===== src/rtl/pipe_ctrl_pkg.sv =====
// Shared definitions for the pipeline front-end control slice: FSM encoding,
// register-zero constant and the MIPS opcode/funct values the ID decoder uses.
package pipe_ctrl_pkg;

   typedef enum logic {
      ST_RUN     = 1'b0,
      ST_MD_BUSY = 1'b1
   } state_t;

   localparam logic [4:0] REG_ZERO   = 5'd0;

   localparam logic [5:0] OP_SPECIAL = 6'h00;
   localparam logic [5:0] FN_MFHI    = 6'h10;
   localparam logic [5:0] FN_MFLO    = 6'h12;
   localparam logic [5:0] FN_MULT    = 6'h18;
   localparam logic [5:0] FN_MULTU   = 6'h19;
   localparam logic [5:0] FN_DIV     = 6'h1a;
   localparam logic [5:0] FN_DIVU    = 6'h1b;

   // R-type funct codes that start the multiply/divide unit.
   function automatic logic is_md_start(input logic [5:0] opcode, input logic [5:0] funct);
      return (opcode == OP_SPECIAL) &&
             ((funct == FN_MULT) || (funct == FN_MULTU) ||
              (funct == FN_DIV)  || (funct == FN_DIVU));
   endfunction

   function automatic logic is_hilo_read(input logic [5:0] opcode, input logic [5:0] funct);
      return (opcode == OP_SPECIAL) && ((funct == FN_MFHI) || (funct == FN_MFLO));
   endfunction

endpackage


===== src/rtl/hazard_detect.sv =====
// Combinational hazard terms: load-use against the ID instruction's sources,
// and the HI/LO interlock while the multiply/divide unit is busy.
module hazard_detect
   import pipe_ctrl_pkg::*;
(
   input  state_t     state,
   input  logic       IDEX_MemRead,
   input  logic [4:0] IDEX_Rt,
   input  logic [4:0] IFID_Rs,
   input  logic [4:0] IFID_Rt,
   input  logic       IFID_UsesRt,
   input  logic       IFID_MdStart,
   input  logic       IFID_ReadsHiLo,
   output logic       lu,
   output logic       md
);

   // $zero never carries a loaded value, so a load into it cannot create a hazard.
   assign lu = IDEX_MemRead && (IDEX_Rt != REG_ZERO) &&
               ((IDEX_Rt == IFID_Rs) || (IFID_UsesRt && (IDEX_Rt == IFID_Rt)));

   assign md = (state == ST_MD_BUSY) && (IFID_ReadsHiLo || IFID_MdStart);

endmodule


===== src/rtl/pipe_hazard_ctrl.sv =====
// Front-end sequencing for the 5-stage pipeline: PC/IF-ID advance, hold or flush,
// ID/EX bubble injection, multiply/divide busy tracking and a stall counter.
module pipe_hazard_ctrl
   import pipe_ctrl_pkg::*;
#(
   parameter int MD_LAT = 4,
   parameter int CNT_W  = 16
) (
   input  logic             Clk,
   input  logic             Reset,
   input  logic             IDEX_MemRead,
   input  logic [4:0]       IDEX_Rt,
   input  logic [4:0]       IFID_Rs,
   input  logic [4:0]       IFID_Rt,
   input  logic             IFID_UsesRt,
   input  logic             IFID_MdStart,
   input  logic             IFID_ReadsHiLo,
   input  logic             PCsrc,
   output logic             PCWrite,
   output logic             enableIFIDReg,
   output logic             IFIDFlush,
   output logic             IDEXBubble,
   output logic             MdIssue,
   output logic             MdBusy,
   output logic [CNT_W-1:0] StallCycles
);

   localparam logic [3:0] MD_LOAD = 4'(MD_LAT - 1);

   state_t     state;
   logic [3:0] mdcnt;
   logic       lu;
   logic       md;

   hazard_detect u_hazard_detect (
      .state          (state),
      .IDEX_MemRead   (IDEX_MemRead),
      .IDEX_Rt        (IDEX_Rt),
      .IFID_Rs        (IFID_Rs),
      .IFID_Rt        (IFID_Rt),
      .IFID_UsesRt    (IFID_UsesRt),
      .IFID_MdStart   (IFID_MdStart),
      .IFID_ReadsHiLo (IFID_ReadsHiLo),
      .lu             (lu),
      .md             (md)
   );

   assign MdBusy = (state == ST_MD_BUSY);

   // Branch flush outranks stalls: the stalled ID instruction is on the wrong path.
   always_comb begin
      PCWrite       = 1'b1;
      enableIFIDReg = 1'b1;
      IFIDFlush     = 1'b0;
      IDEXBubble    = 1'b0;
      MdIssue       = 1'b0;
      if (Reset) begin
         PCWrite       = 1'b0;
         enableIFIDReg = 1'b0;
         IDEXBubble    = 1'b1;
      end else if (PCsrc) begin
         IFIDFlush  = 1'b1;
         IDEXBubble = 1'b1;
      end else if (lu || md) begin
         PCWrite       = 1'b0;
         enableIFIDReg = 1'b0;
         IDEXBubble    = 1'b1;
      end else if (IFID_MdStart && (state == ST_RUN)) begin
         MdIssue = 1'b1;
      end
   end

   always_ff @(posedge Clk or posedge Reset) begin
      if (Reset) begin
         state       <= ST_RUN;
         mdcnt       <= 4'd0;
         StallCycles <= '0;
      end else begin
         case (state)
            ST_RUN: begin
               if (MdIssue) begin
                  state <= ST_MD_BUSY;
                  mdcnt <= MD_LOAD;
               end
            end
            ST_MD_BUSY: begin
               // Counts down unconditionally; stalls and flushes do not pause the unit.
               if (mdcnt == 4'd1) begin
                  state <= ST_RUN;
                  mdcnt <= 4'd0;
               end else begin
                  mdcnt <= mdcnt - 4'd1;
               end
            end
            default: begin
               state <= ST_RUN;
               mdcnt <= 4'd0;
            end
         endcase
         if (!PCWrite && (StallCycles != {CNT_W{1'b1}}))
            StallCycles <= StallCycles + 1'b1;
      end
   end

endmodule


===== config.mk =====
export PLATFORM = asap7
export DESIGN_NAME = pipe_hazard_ctrl
export DESIGN_NICKNAME = d
export VERILOG_FILES = /design/src/rtl/pipe_ctrl_pkg.sv /design/src/rtl/hazard_detect.sv /design/src/rtl/pipe_hazard_ctrl.sv
export SDC_FILE = /design/constraint.sdc
export NUM_CORES = 1
export LEC_CHECK = 0
export BUFFER_PORTS_ARGS = -buffer_cell BUFx2_ASAP7_75t_R
export CORE_MARGIN = 0.5
export CORE_UTILIZATION = 45
export CORNER = TC
export CTS_CLUSTER_DIAMETER = 25
export DETAILED_ROUTE_END_ITERATION = 7
export GPL_TIMING_DRIVEN = 0
export MAX_ROUTING_LAYER = M5
export PLACE_DENSITY_LB_ADDON = 0.12
export SLEW_MARGIN = 5
export SYNTH_ARGS = -nofsm -noshare
export SYNTH_HDL_FRONTEND = slang
export SYNTH_SLANG_ARGS = --single-unit

===== constraint.sdc =====
# times in ps, capacitances in fF
create_clock -name Clk -period 390 [get_ports Clk]
set_input_delay 78 -clock Clk [delete_from_list [all_inputs] [get_ports Clk]]
set_output_delay 78 -clock Clk [all_outputs]
set_load 2 [all_outputs]

# Word-level counts from Yosys, hierarchy flattened
# Cells that the tools add are included.
classes:
  n_addsub: 2
  n_eq_ne: 5
  n_mux: 18
  n_bitwise: 1
  reduce_logical: 11
ops:
  columns: ["op", "n"]
  rows:
  - ["$add A16 B1 Y16 const B", 1]
  - ["$ne A16 B16 Y1 const B", 1]
  - ["$mux W1", 14]
  - ["$eq A5 B5 Y1", 2]
  - ["$mux W4", 2]
  - ["$pmux W4 S2", 1]
  - ["$logic_and A1 B1 Y1", 6]
  - ["$reduce_bool A5 Y1", 1]
  - ["$eq A4 B1 Y1 const B", 1]
  - ["$sub A4 B1 Y4 const B", 1]
  - ["$logic_or A1 B1 Y1", 3]
  - ["$ne A2 B2 Y1 const B", 1]
  - ["$pmux W1 S2", 1]
  - ["$logic_not A1 Y1", 1]
  - ["$not A1 Y1", 1]
word_totals:
  regBits: 21
  in_bits: 22
  elab_cells: 40

# Depth between registers and ports, before layout
# Gate-level depths: netlist of run 1.
depth:
  ltp_word: 10
  depth_mapped: 8

# Hierarchy
# A second synthesis of run 1 with hierarchy kept.
unflattened:
  hier_cells: 136
  area_unflattened_um2: 18.881
modules_own_cells:
  columns: ["module", "instances", "cells_per_inst", "area_per_inst_um2", "seq_area_each_um2"]
  rows:
  - ["pipe_hazard_ctrl", 1, 117, 16.490, 7.961]
  - ["hazard_detect", 1, 19, 2.391, 0.000]

# Worst setup path after synthesis of run 1
# OpenSTA, ideal clock, no wires.
synth_timing:
  path_type: "input to register"
  from: "in Reset"
  to: "reg StallCycles[2]"
  arrival_time_ps: 302.9
  required_time_ps: 361.4
  path_slack_ps: 58.5
  cell_stages: 6
  path_buffers: 1
  cell_sequence: "INVx1 -> NAND2x1 -> AND3x2 -> BUFx6f -> AND3x2 -> XNOR2x1"
synth_between:
  elab_chain_cells: 3
synth_lines:
  columns: ["element", "line", "rtl"]
  rows:
  - ["start, declared", "pipe_hazard_ctrl.sv:10", "input logic Reset,"]
  - ["$mux W1", "pipe_hazard_ctrl.sv:57", "if (Reset) begin"]
  - ["$logic_not A1 Y1", "pipe_hazard_ctrl.sv:100", "if (!PCWrite && (StallCycles != {CNT_W{1'b1}}))"]
  - ["$logic_and A1 B1 Y1", "pipe_hazard_ctrl.sv:100", null]
  - ["end signal, assigned", "pipe_hazard_ctrl.sv:101", "StallCycles <= StallCycles + 1'b1;"]
  - ["end, declared", "pipe_hazard_ctrl.sv:25", "output logic [CNT_W-1:0] StallCycles"]
# Every way passes these cells.
# A chain may end at the register's enable or synchronous reset.

# Worst setup path after layout of run 1
layout_timing:
  from: "in Reset"
  to: "out enableIFIDReg"
layout_between:
  elab_chain_cells: 1
layout_lines:
  columns: ["element", "line", "rtl"]
  rows:
  - ["$mux W1", "pipe_hazard_ctrl.sv:57", null]
  - ["end, declared", "pipe_hazard_ctrl.sv:20", "output logic enableIFIDReg,"]
# Every way passes these cells.

==> flow_summary.ini, run 1 <==
[sta]
period_minus_slack_ps = 370
fin_crit_sh_pct = 95.0
finalWorstSetupSlack_ps = 19.7
slew_violations = 0
whs_ps = 59.9
hold_viol_final = 0
rsz0062_at_grt = no
worst_slew_pin_slew_ps = 191
maxSlewHeadroom_pct = 40.3
skew_ps = 4.65
fmax_mhz = 2700
setup_viol = 0
fin_setup_tns_ps = 0

[drt]
top_layer_used = M5
wire_per_inst_um = 1.40
ant_nets = 0
wirelength_um = 350
drc = 0
m2_length_um = 124
viasPerCell = 5.57
drtIter0Drc = 49
m4_length_um = 24
first_pass_iters = 2
wl_m3_um = 180
num_vias = 1392

[worst_setup_path]
path_max_fanout = 22
end_kind = primary output
worst_path_most_repeated_cell = BUFx2
cp_slowest_cell = INVx1
reg2reg_depth = 6
cpPeakStageDelay_ps = 86
reg2reg_to = StallCycles[15]
cp_num_buf_inv = 4
reg2reg_from = StallCycles[4]
cp.required_ps = 312
arrival_ps = 292
startpoint = Reset
path_delay_family = buffers and inverters
r2r_slack_ps = 83
path_cells = BUFx2, INVx1, NAND2x1, NAND2x1, BUFx2, BUFx2
crit_path_start_kind = input port
critPathKind = input port to primary output

[die]
start_util_pct = 47.1
die_area_um2 = 59.0
die_height_um = 7.68
die-width_um = 7.68
ios = 44
core_area_um2 = 42.7
rows = 24

[yosys]
syn_inst = 135
synth_comb_area_leader = simple AND/OR/NAND/NOR gates
ys_ff_latch = 21
synthAdderAreaFrac_pct = 0
syn_area_per_cell_um2 = 0.149
synth_top_area_share_pct = 39.6
synth_compound_area_share_pct = 11.3
synth_cell_type_count = 32
synth_area_leaders = DFFASRHQNx1, XNOR2x1, XNOR2x2, INVx1, AND3x1
ys_seq_area_share_pct = 39.6
netlist_area_um2 = 20.1
ys_warn_count = 1
synth_xor_area_share_pct = 19.2
yosys.area_share.simple_pct = 22.4
synth_top_area_cell = DFFASRHQNx1

[grt]
grt_pass1_vias = 1435
grt_overflow = 0
grt_pass1_wl_um = 583
grt_max_degree = 23
grtUsageTotal_pct = 10.2

[clocking]
cts-resized-gates = 0
clk_path_buf_depth = 2
cts_setup_buffers = 0
clock_latency_ps = 48
cts-htree-levels = 1
root_buffer = BUFx2
cts_tree = built
cts_buffers = 3
postCtsHoldBufs = 0
clk_transition_reported_paths_ps = 38
cts_sinks = 21

[layout]
fin_area_um2 = 25.9
area_delta_synth_final_pct = 29.0
final_layout_size_suffix_gt1_share_pct = 40.1
diodes = 0
fin_cells = 250
nets = 225
fillers = 273

[placed_design]
place_area_um2 = 25.5
place_inst = 246
dp_hpwl_um = 283
dp_slack_ps = 1.44
routabilityCongestion = 0.523
port_buffers = 43

[outcome]
status = finished, final reports clean

[min_path]
holdPathEnd = StallCycles[10]
hold_start = StallCycles[10]
worstHoldPathType = register to register
worstHoldPathCells = 1

[power_and_ir_drop]
peakVddDrop_mv = 2.77
p_per_area_nw_per_um2 = 13300
leakage_nw = 17.7

[run]
max_cap_violations = 0
-- cell type report --
| cell class | instances | area [um2] | share of cell area, % |
|---|---|---|---|
| Tap cell | 48 | 1.40 | 5.40 |
| Inverter | 23 | 1.08 | 4.16 |
| Tie cell | 21 | 0.919 | 3.54 |
| Timing Repair Buffer | 43 | 3.13 | 12.1 |
| Buffer | 3 | 0.365 | 1.41 |
| Clock buffer | 4 | 0.423 | 1.63 |
| Multi-Input combinational cell | 87 | 10.6 | 41.1 |
| Sequential cell | 21 | 7.96 | 30.7 |
-- stage by stage --
stage / power (mW) / utilization (%)
2_1_floorplan: 0.267 / -
3_3_place_gp: 0.307 / 59.7
3_5_place_dp: 0.310 / 59.7
4_1_cts: 0.348 / 60.7
5_1_grt: 0.359 / 60.7
6_report: 0.346 / 60.7
-- power by group --
part           switching (mW)  total (mW)  leakage [nW]  internal [mW]
sequential             0.0297       0.132          3.88          0.102
clock                  0.0198      0.0385         0.512         0.0187
combinational          0.0878       0.176          13.3         0.0881
-- worst register-to-register path: stages, from the launching register on --
cell	delay (ps)
DFFASRHQNx1	81
OR4x1	44
OR4x1	45
OR3x1	37
INVx1	14
AND5x1	47
OR2x2	23
-- Yosys cell counts --
library cell / instances
XNOR2x1: 12
INVx4: 1
AO221x1: 1
AND4x1: 5
INVx2: 2
XOR2x2: 1
AO21x1: 4
BUFx2: 1
AND5x2: 1
OAI21x1: 2
XNOR2x2: 10
OR2x2: 6
OR3x1: 4
AND2x2: 4
OAI22x1: 1
AND5x1: 1
AO211x2: 1
AND3x2: 2
OR4x1: 3
NAND2x1: 4
OR5x1: 1
NOR2x1: 5
DFFASRHQNx1: 21
OA21x2: 1
OA22x2: 1
TIEHIx1: 1
NOR3x1: 1
BUFx6f: 2
AND3x1: 9
OA31x2: 1
AOI21x1: 6
INVx1: 20
-- cells by family (layout without fill, tap and decap cells) --
group | count (synthesis) | in the layout
buffers and inverters | 26 | 73
flip-flops | 21 | 21
AO/OA/AOI/OAI | 18 | 18
other | 1 | 21
XOR/XNOR | 23 | 23
AND/OR/NAND/NOR | 46 | 46
-- flip-flops by register name (all words and copies together), names as in the netlist --
name,count
StallCycles,16
mdcnt,4
MdBusy,1
-- worst max path at each step --
stage | depth (start not counted) | to
after floorplan | 6 | StallCycles[2]
final | 6 | enableIFIDReg
after detailed placement | 7 | StallCycles[2]
after CTS | 6 | enableIFIDReg
after global routing | 6 | enableIFIDReg
after global placement | 7 | StallCycles[2]
-- placed cells by master (no fill, tap or decap), drive strengths merged --
cell        n
OA22        1
AO211       1
OAI22       1
AND5        2
AO21        4
OA31        1
AND2        4
OR4         3
AND3       11
TIEHI      21
AOI21       6
OR3         4
AO221       1
BUF        50
NOR2        5
XNOR2      22
XOR2        1
OR2         6
OR5         1
NOR3        1
OAI21       2
OA21        1
NAND2       4
INV        23
DFFASRHQN  21
AND4        5
-- layer usage --
| metal | up-vias | global-route usage (%) |
|---|---|---|
| M2 | 751 | 16.4 |
| M5 | 0 | 3.78 |
| M6 | 0 | - |
| M3 | 75 | 16.3 |
| M4 | 29 | 1.80 |
| M1 | 537 | - |
| M7 | - | - |
(Power assumes the default switching activity.)
==> run 2, diff against run 1 <==
--- a/config.mk
+++ b/config.mk
@@ -12,7 +12,7 @@
 export CTS_CLUSTER_DIAMETER = 25
 export DETAILED_ROUTE_END_ITERATION = 7
 export GPL_TIMING_DRIVEN = 0
-export MAX_ROUTING_LAYER = M5
+export HOLD_SLACK_MARGIN = 10.0
 export PLACE_DENSITY_LB_ADDON = 0.12
 export SLEW_MARGIN = 5
 export SYNTH_ARGS = -nofsm -noshare
==> run 2 against run 1 <==
Net effect: hold slack about the same; via count rose by 1.1%; clock power barely moved; clock-buffer cell count unchanged; first-iteration DRC count did not move; clock skew hardly changed; largest cell class unchanged; total power barely moved; sequential power about the same; global-route usage shrank 2.3 points; critical endpoint unchanged; fmax fell by 0.21%; core utilization unchanged.
==> flow_summary.ini, run 2 (synthesized netlist as in run 1, its figures left out) <==
[clocking]
cts-resized-gates = 0
cts_sinks = 21
clk_path_buf_depth = 2
cts-htree-levels = 1
clock_latency_ps = 48
cts_tree = built
cts_buffers = 3
cts_setup_buffers = 0
clk_transition_reported_paths_ps = 37
postCtsHoldBufs = 0
root_buffer = BUFx2

[power_and_ir_drop]
p_int_mw = 0.209
clkPwrFrac_pct = 11.1
p_per_area_nw_per_um2 = 13300
pwr-share-comb_pct = 50.8
switching_share_pct = 39.7
leakage_nw = 17.7
p_total_mw = 0.346
netSwitchingPower_mw = 0.137
pwr-share-seq_pct = 38.1
peakVddDrop_mv = 2.77

[die]
start_util_pct = 47.1
core_area_um2 = 42.7
rows = 24
die-width_um = 7.68
ios = 44
die_height_um = 7.68
die_area_um2 = 59.0

[layout]
final_cell_mix = BUFx2, DFFASRHQNx1, TIEHIx1
nets = 225
regMostFlops = StallCycles
final_common_cell = BUFx2
diodes = 0
final_layout_size_suffix_gt1_share_pct = 40.1
area_delta_synth_final_pct = 29.0
largest_reg_flops = 16

[drt]
wire_per_inst_um = 1.40
drc = 0
wirelength_um = 350
drtIter0Drc = 49
first_pass_iters = 2
num_vias = 1407
ant_nets = 0
viasPerCell = 5.63

[grt]
grt_pass1_vias = 1444
grt_overflow = 0
grt_max_degree = 23
grtUsageTotal_pct = 7.87
grt_pass1_wl_um = 580

[sta]
hold_viol_final = 0
slew_violations = 0
setup_viol = 0
period_minus_slack_ps = 371
fin_crit_sh_pct = 95.2
maxSlewHeadroom_pct = 40.0
rsz0062_at_grt = no
worst_slew_pin_slew_ps = 192
fin_setup_tns_ps = 0
fmax_mhz = 2690
skew_ps = 4.67

[worst_setup_path]
critPathKind = input port to primary output
path_delay_family = buffers and inverters
path_max_fanout = 22
reg2reg_to = StallCycles[15]
reg2reg_from = StallCycles[4]
crit_path_start_kind = input port
cp_num_buf_inv = 4
cpPeakStageDelay_ps = 86
cp.required_ps = 312
path_cells = BUFx2, INVx1, NAND2x1, NAND2x1, BUFx2, BUFx2
arrival_ps = 293
reg2reg_depth = 6
cp_slowest_cell = INVx1
r2r_slack_ps = 83
worst_path_most_repeated_cell = BUFx2
end_kind = primary output

[min_path]
worstHoldPathType = register to register
worstHoldPathCells = 1
holdPathEnd = StallCycles[10]
hold_start = StallCycles[10]

[placed_design]
dp_hpwl_um = 283
port_buffers = 43
routabilityCongestion = 0.507

[outcome]
status = finished, final reports clean

[run]
max_cap_violations = 0
run 2: worst max-delay path by stage:
stage	start	to	slack, ps	depth (start not counted)
floorplan	Reset	StallCycles[2]	59	6
global placement	Reset	StallCycles[2]	4	7
detailed placement	Reset	StallCycles[2]	2	7
CTS	Reset	enableIFIDReg	17	6
global route	Reset	enableIFIDReg	5	6
finish	Reset	enableIFIDReg	19	6
run 2: routing by layer:
layer / track usage, % / vias to the layer above / wire length [um]
M7: 0 / - / 0
M6: 0 / 0 / 0
M5: 3.40 / 0 / 17
M4: 1.80 / 28 / 25
M3: 16.5 / 74 / 184
M2: 16.5 / 768 / 122
M1: - / 537 / -
run 2: area by class of cell:
type | count | area, um2
fill | 273 | 16.8
multi-input combinational | 87 | 10.6
sequential | 21 | 7.96
timing repair buffer | 43 | 3.13
tap | 48 | 1.40
inverter | 23 | 1.08
tie | 21 | 0.919
clock buffer | 4 | 0.423
buffer | 3 | 0.365
run 2: power by group through the flow:
stage / registers [mW] / clock network [mW] / logic (mW)
floorplan: 0.131 / 0 / 0.136
global placement: 0.134 / 0 / 0.174
detailed placement: 0.134 / 0 / 0.176
CTS: 0.132 / 0.0394 / 0.177
global route: 0.134 / 0.0414 / 0.184
finish: 0.132 / 0.0385 / 0.176
run 2: metrics by stage:
step | cells | util (%) | hold slack (ps) | area [um2] | setup slack, ps
CTS | 250 | 60.7 | 60.4 | 25.9 | 16.8
finish | 250 | 60.7 | 59.9 | 25.9 | 18.9
global placement | 246 | 59.7 | 61.5 | 25.5 | 4.45
global route | 250 | 60.7 | 62.8 | 25.9 | 5.04
floorplan | 155 | - | 59.5 | 21.0 | 58.5
detailed placement | 246 | 59.7 | 62.3 | 25.5 | 1.51
run 2: worst reg2reg max path, delay by kind of cell (launching register included):
kind,cells,stage delay (ps)
AND/OR/NAND/NOR,5,197
buffers and inverters,1,14
flip-flops,1,81
==> run 3, diff against run 2 <==
--- a/config.mk
+++ b/config.mk
@@ -6,15 +6,19 @@
 export NUM_CORES = 1
 export LEC_CHECK = 0
 export BUFFER_PORTS_ARGS = -buffer_cell BUFx2_ASAP7_75t_R
+export CORE_ASPECT_RATIO = 1.1
 export CORE_MARGIN = 0.5
 export CORE_UTILIZATION = 45
 export CORNER = TC
 export CTS_CLUSTER_DIAMETER = 25
 export DETAILED_ROUTE_END_ITERATION = 7
+export GPL_ROUTABILITY_DRIVEN = 0
 export GPL_TIMING_DRIVEN = 0
 export HOLD_SLACK_MARGIN = 10.0
 export PLACE_DENSITY_LB_ADDON = 0.12
 export SLEW_MARGIN = 5
 export SYNTH_ARGS = -nofsm -noshare
 export SYNTH_HDL_FRONTEND = slang
+export SYNTH_HIERARCHICAL = 1
+export SYNTH_MINIMUM_KEEP_SIZE = 0
 export SYNTH_SLANG_ARGS = --single-unit
==> run 3 against run 2 <==
Net effect: critical path depth grew 4; via count shrank 2.0%; fmax shrank 2.8%; sequential share of layout area grew 1.3 points; core utilization shrank 0.37 points; non-clock buffer count grew 2; first-iteration DRC count shrank 47%; sequential power shrank 3%; hold slack lost 0.96 ps; critical path type unchanged; critical endpoint unchanged; largest cell class unchanged; highest routed layer unchanged.
==> flow_summary.ini, run 3 <==
[layout]
diodes = 0
final_layout_size_suffix_gt1_share_pct = 42.9
fin_cells = 255
regMostFlops = StallCycles
fillers = 221
largest_reg_flops = 16
final_common_cell = BUFx2
regArea_um2 = 7.96
area_delta_synth_final_pct = 31.7
nets = 228
final_cell_mix = BUFx2, INVx1, DFFASRHQNx1, TIEHIx1, XNOR2x2
utilization_pct = 60.4
multi_input_area_um2 = 9.26

[die]
core_area_um2 = 41.2
start_util_pct = 45.8
ios = 44
die-width_um = 7.18
die_area_um2 = 55.9
die_height_um = 7.79
rows = 25

[run]
max_cap_violations = 0

[clocking]
root_buffer = BUFx2
cts_tree = built
postCtsHoldBufs = 0
clock_latency_ps = 46
cts_buffers = 3
cts-htree-levels = 1
cts_sinks = 21
clk_path_buf_depth = 2
clk_transition_reported_paths_ps = 34

[worst_setup_path]
arrival_ps = 304
cp_slowest_cell = AND5x1
end_kind = primary output
path_cells = BUFx2, INVx1, OA222x2, AND5x1, OA211x2, OR2x2, AO21x2, INVx2, BUFx2, BUFx2
path_max_fanout = 4
cp_num_buf_inv = 5
reg2reg_depth = 10
path_delay_family = compound AO/OA/AOI/OAI gates
critPathKind = input port to primary output
reg2reg_to = StallCycles[14]
cp.required_ps = 312
worst_path_most_repeated_cell = BUFx2
reg2reg_from = MdBusy
crit_path_start_kind = input port
cpPeakStageDelay_ps = 40
r2r_slack_ps = 37

[power_and_ir_drop]
peakVddDrop_mv = 2.28
p_per_area_nw_per_um2 = 12800
leakage_nw = 17.9

[drt]
drc = 0
drtIter0Drc = 26
top_layer_used = M5
m2_length_um = 129
ant_nets = 0
wl_m3_um = 158
viasPerCell = 5.41
wire_per_inst_um = 1.25
num_vias = 1379
first_pass_iters = 3
m4_length_um = 22
wirelength_um = 319

[sta]
fin_crit_sh_pct = 97.9
slew_violations = 0
skew_ps = 3.82
hold_viol_final = 0
worst_slew_pin_slew_ps = 188
setup_viol = 0
fmax_mhz = 2620
period_minus_slack_ps = 382
maxSlewHeadroom_pct = 41.3
rsz0062_at_grt = no

[grt]
grtUsageTotal_pct = 8.09
grt_max_degree = 23
grt_pass1_vias = 1410
grt_overflow = 0
grt_pass1_wl_um = 567

[yosys]
synth_top_area_cell = DFFASRHQNx1
ys_ff_latch = 21
netlist_area_um2 = 18.9
ys_seq_area_share_pct = 42.2
synth_area_leaders = DFFASRHQNx1, XNOR2x2, INVx1, NOR2x1, XNOR2x1
synth_common_cells = INVx1, DFFASRHQNx1, XNOR2x2
async_flop_share_pct = 100
syn_area_per_cell_um2 = 0.139
yosysMostFrequentCell = INVx1
synth_top_area_share_pct = 42.2
synth_ff_type = DFFASRHQNx1
synth_cell_type_count = 27
ys_warn_count = 33
syn_inst = 136

[min_path]
worstHoldPathType = register to register
hold_start = StallCycles[15]
worstHoldPathCells = 1
holdPathEnd = StallCycles[15]

[placed_design]
place_inst = 249
dp_hpwl_um = 261
port_buffers = 43

[outcome]
status = finished, final reports clean
[run 3: cell count changes after synthesis, moves of 4 or more]
cell,delta
INVx1,+8
XNOR2x1,-8
AND4x1,-5
OA21x2,+5
NOR2x1,+4
OR2x2,-4
[run 3: cells by family (layout without fill, tap and decap cells)]
kind of cell           Yosys count  in the layout  synth area share, %
AO/OA/AOI/OAI                   20             20                 11.7
XOR/XNOR                        17             17                 14.7
buffers and inverters           33             82                 8.65
flip-flops                      21             21                 42.2
other                            1             21                0.232
AND/OR/NAND/NOR                 44             44                 22.5
[run 3: power by group]
group	internal (mW)	switching [mW]
Combinational	0.0832	0.0774
Sequential	0.0991	0.0289
Clock	0.0105	0.0188
Total	0.193	0.125
[run 3: worst max path at each step]
stage                     slack [ps]  cells after the start        from         endpoint
final                              8                     10  IFID_Rt[1]    enableIFIDReg
after floorplan                    7                     10  IFID_Rt[1]   StallCycles[4]
after CTS                          7                     10  IDEX_Rt[3]    enableIFIDReg
after global placement           -25                     11  IDEX_Rt[3]  StallCycles[14]
after global routing             0.3                     10  IDEX_Rt[3]    enableIFIDReg
after detailed placement         -26                     11  IDEX_Rt[3]  StallCycles[14]
[run 3: what timing repair did]
item / CTS / global route
setup buffers: 1 / 1
pin swaps: 1 / 3
setup endpoints to repair: 2 / 1
cloned: 0 / 0
resized for setup: 2 / 1
[run 3: layout make-up]
| type | count | share of cell area [%] |
|---|---|---|
| tie | 21 | 3.70 |
| multi-input combinational | 81 | 37.2 |
| clock buffer | 4 | 1.17 |
| buffer | 3 | 1.17 |
| sequential | 21 | 32.0 |
| tap | 50 | 5.87 |
| timing repair buffer | 45 | 13.4 |
| inverter | 30 | 5.45 |
[run 3: stage by stage]
stage	instance area, um2	setup TNS (ps)	power, mW	hold WS [ps]	setup slack, ps
6_report	24.9	0	0.318	59.0	8.02
3_5_place_dp	24.3	-129	0.290	60.3	-25.8
4_1_cts	24.8	0	0.319	58.8	6.63
5_1_grt	24.9	0	0.331	60.6	0.346
2_1_floorplan	19.8	0	0.250	56.3	6.88
3_3_place_gp	24.3	-112	0.287	58.4	-25.2
[run 3: per-layer routing]
layer,GRT usage [%],up-vias
M7,0,-
M6,0,0
M5,2.34,0
M4,2.00,16
M3,16.3,72
M2,18.8,737
M1,-,554
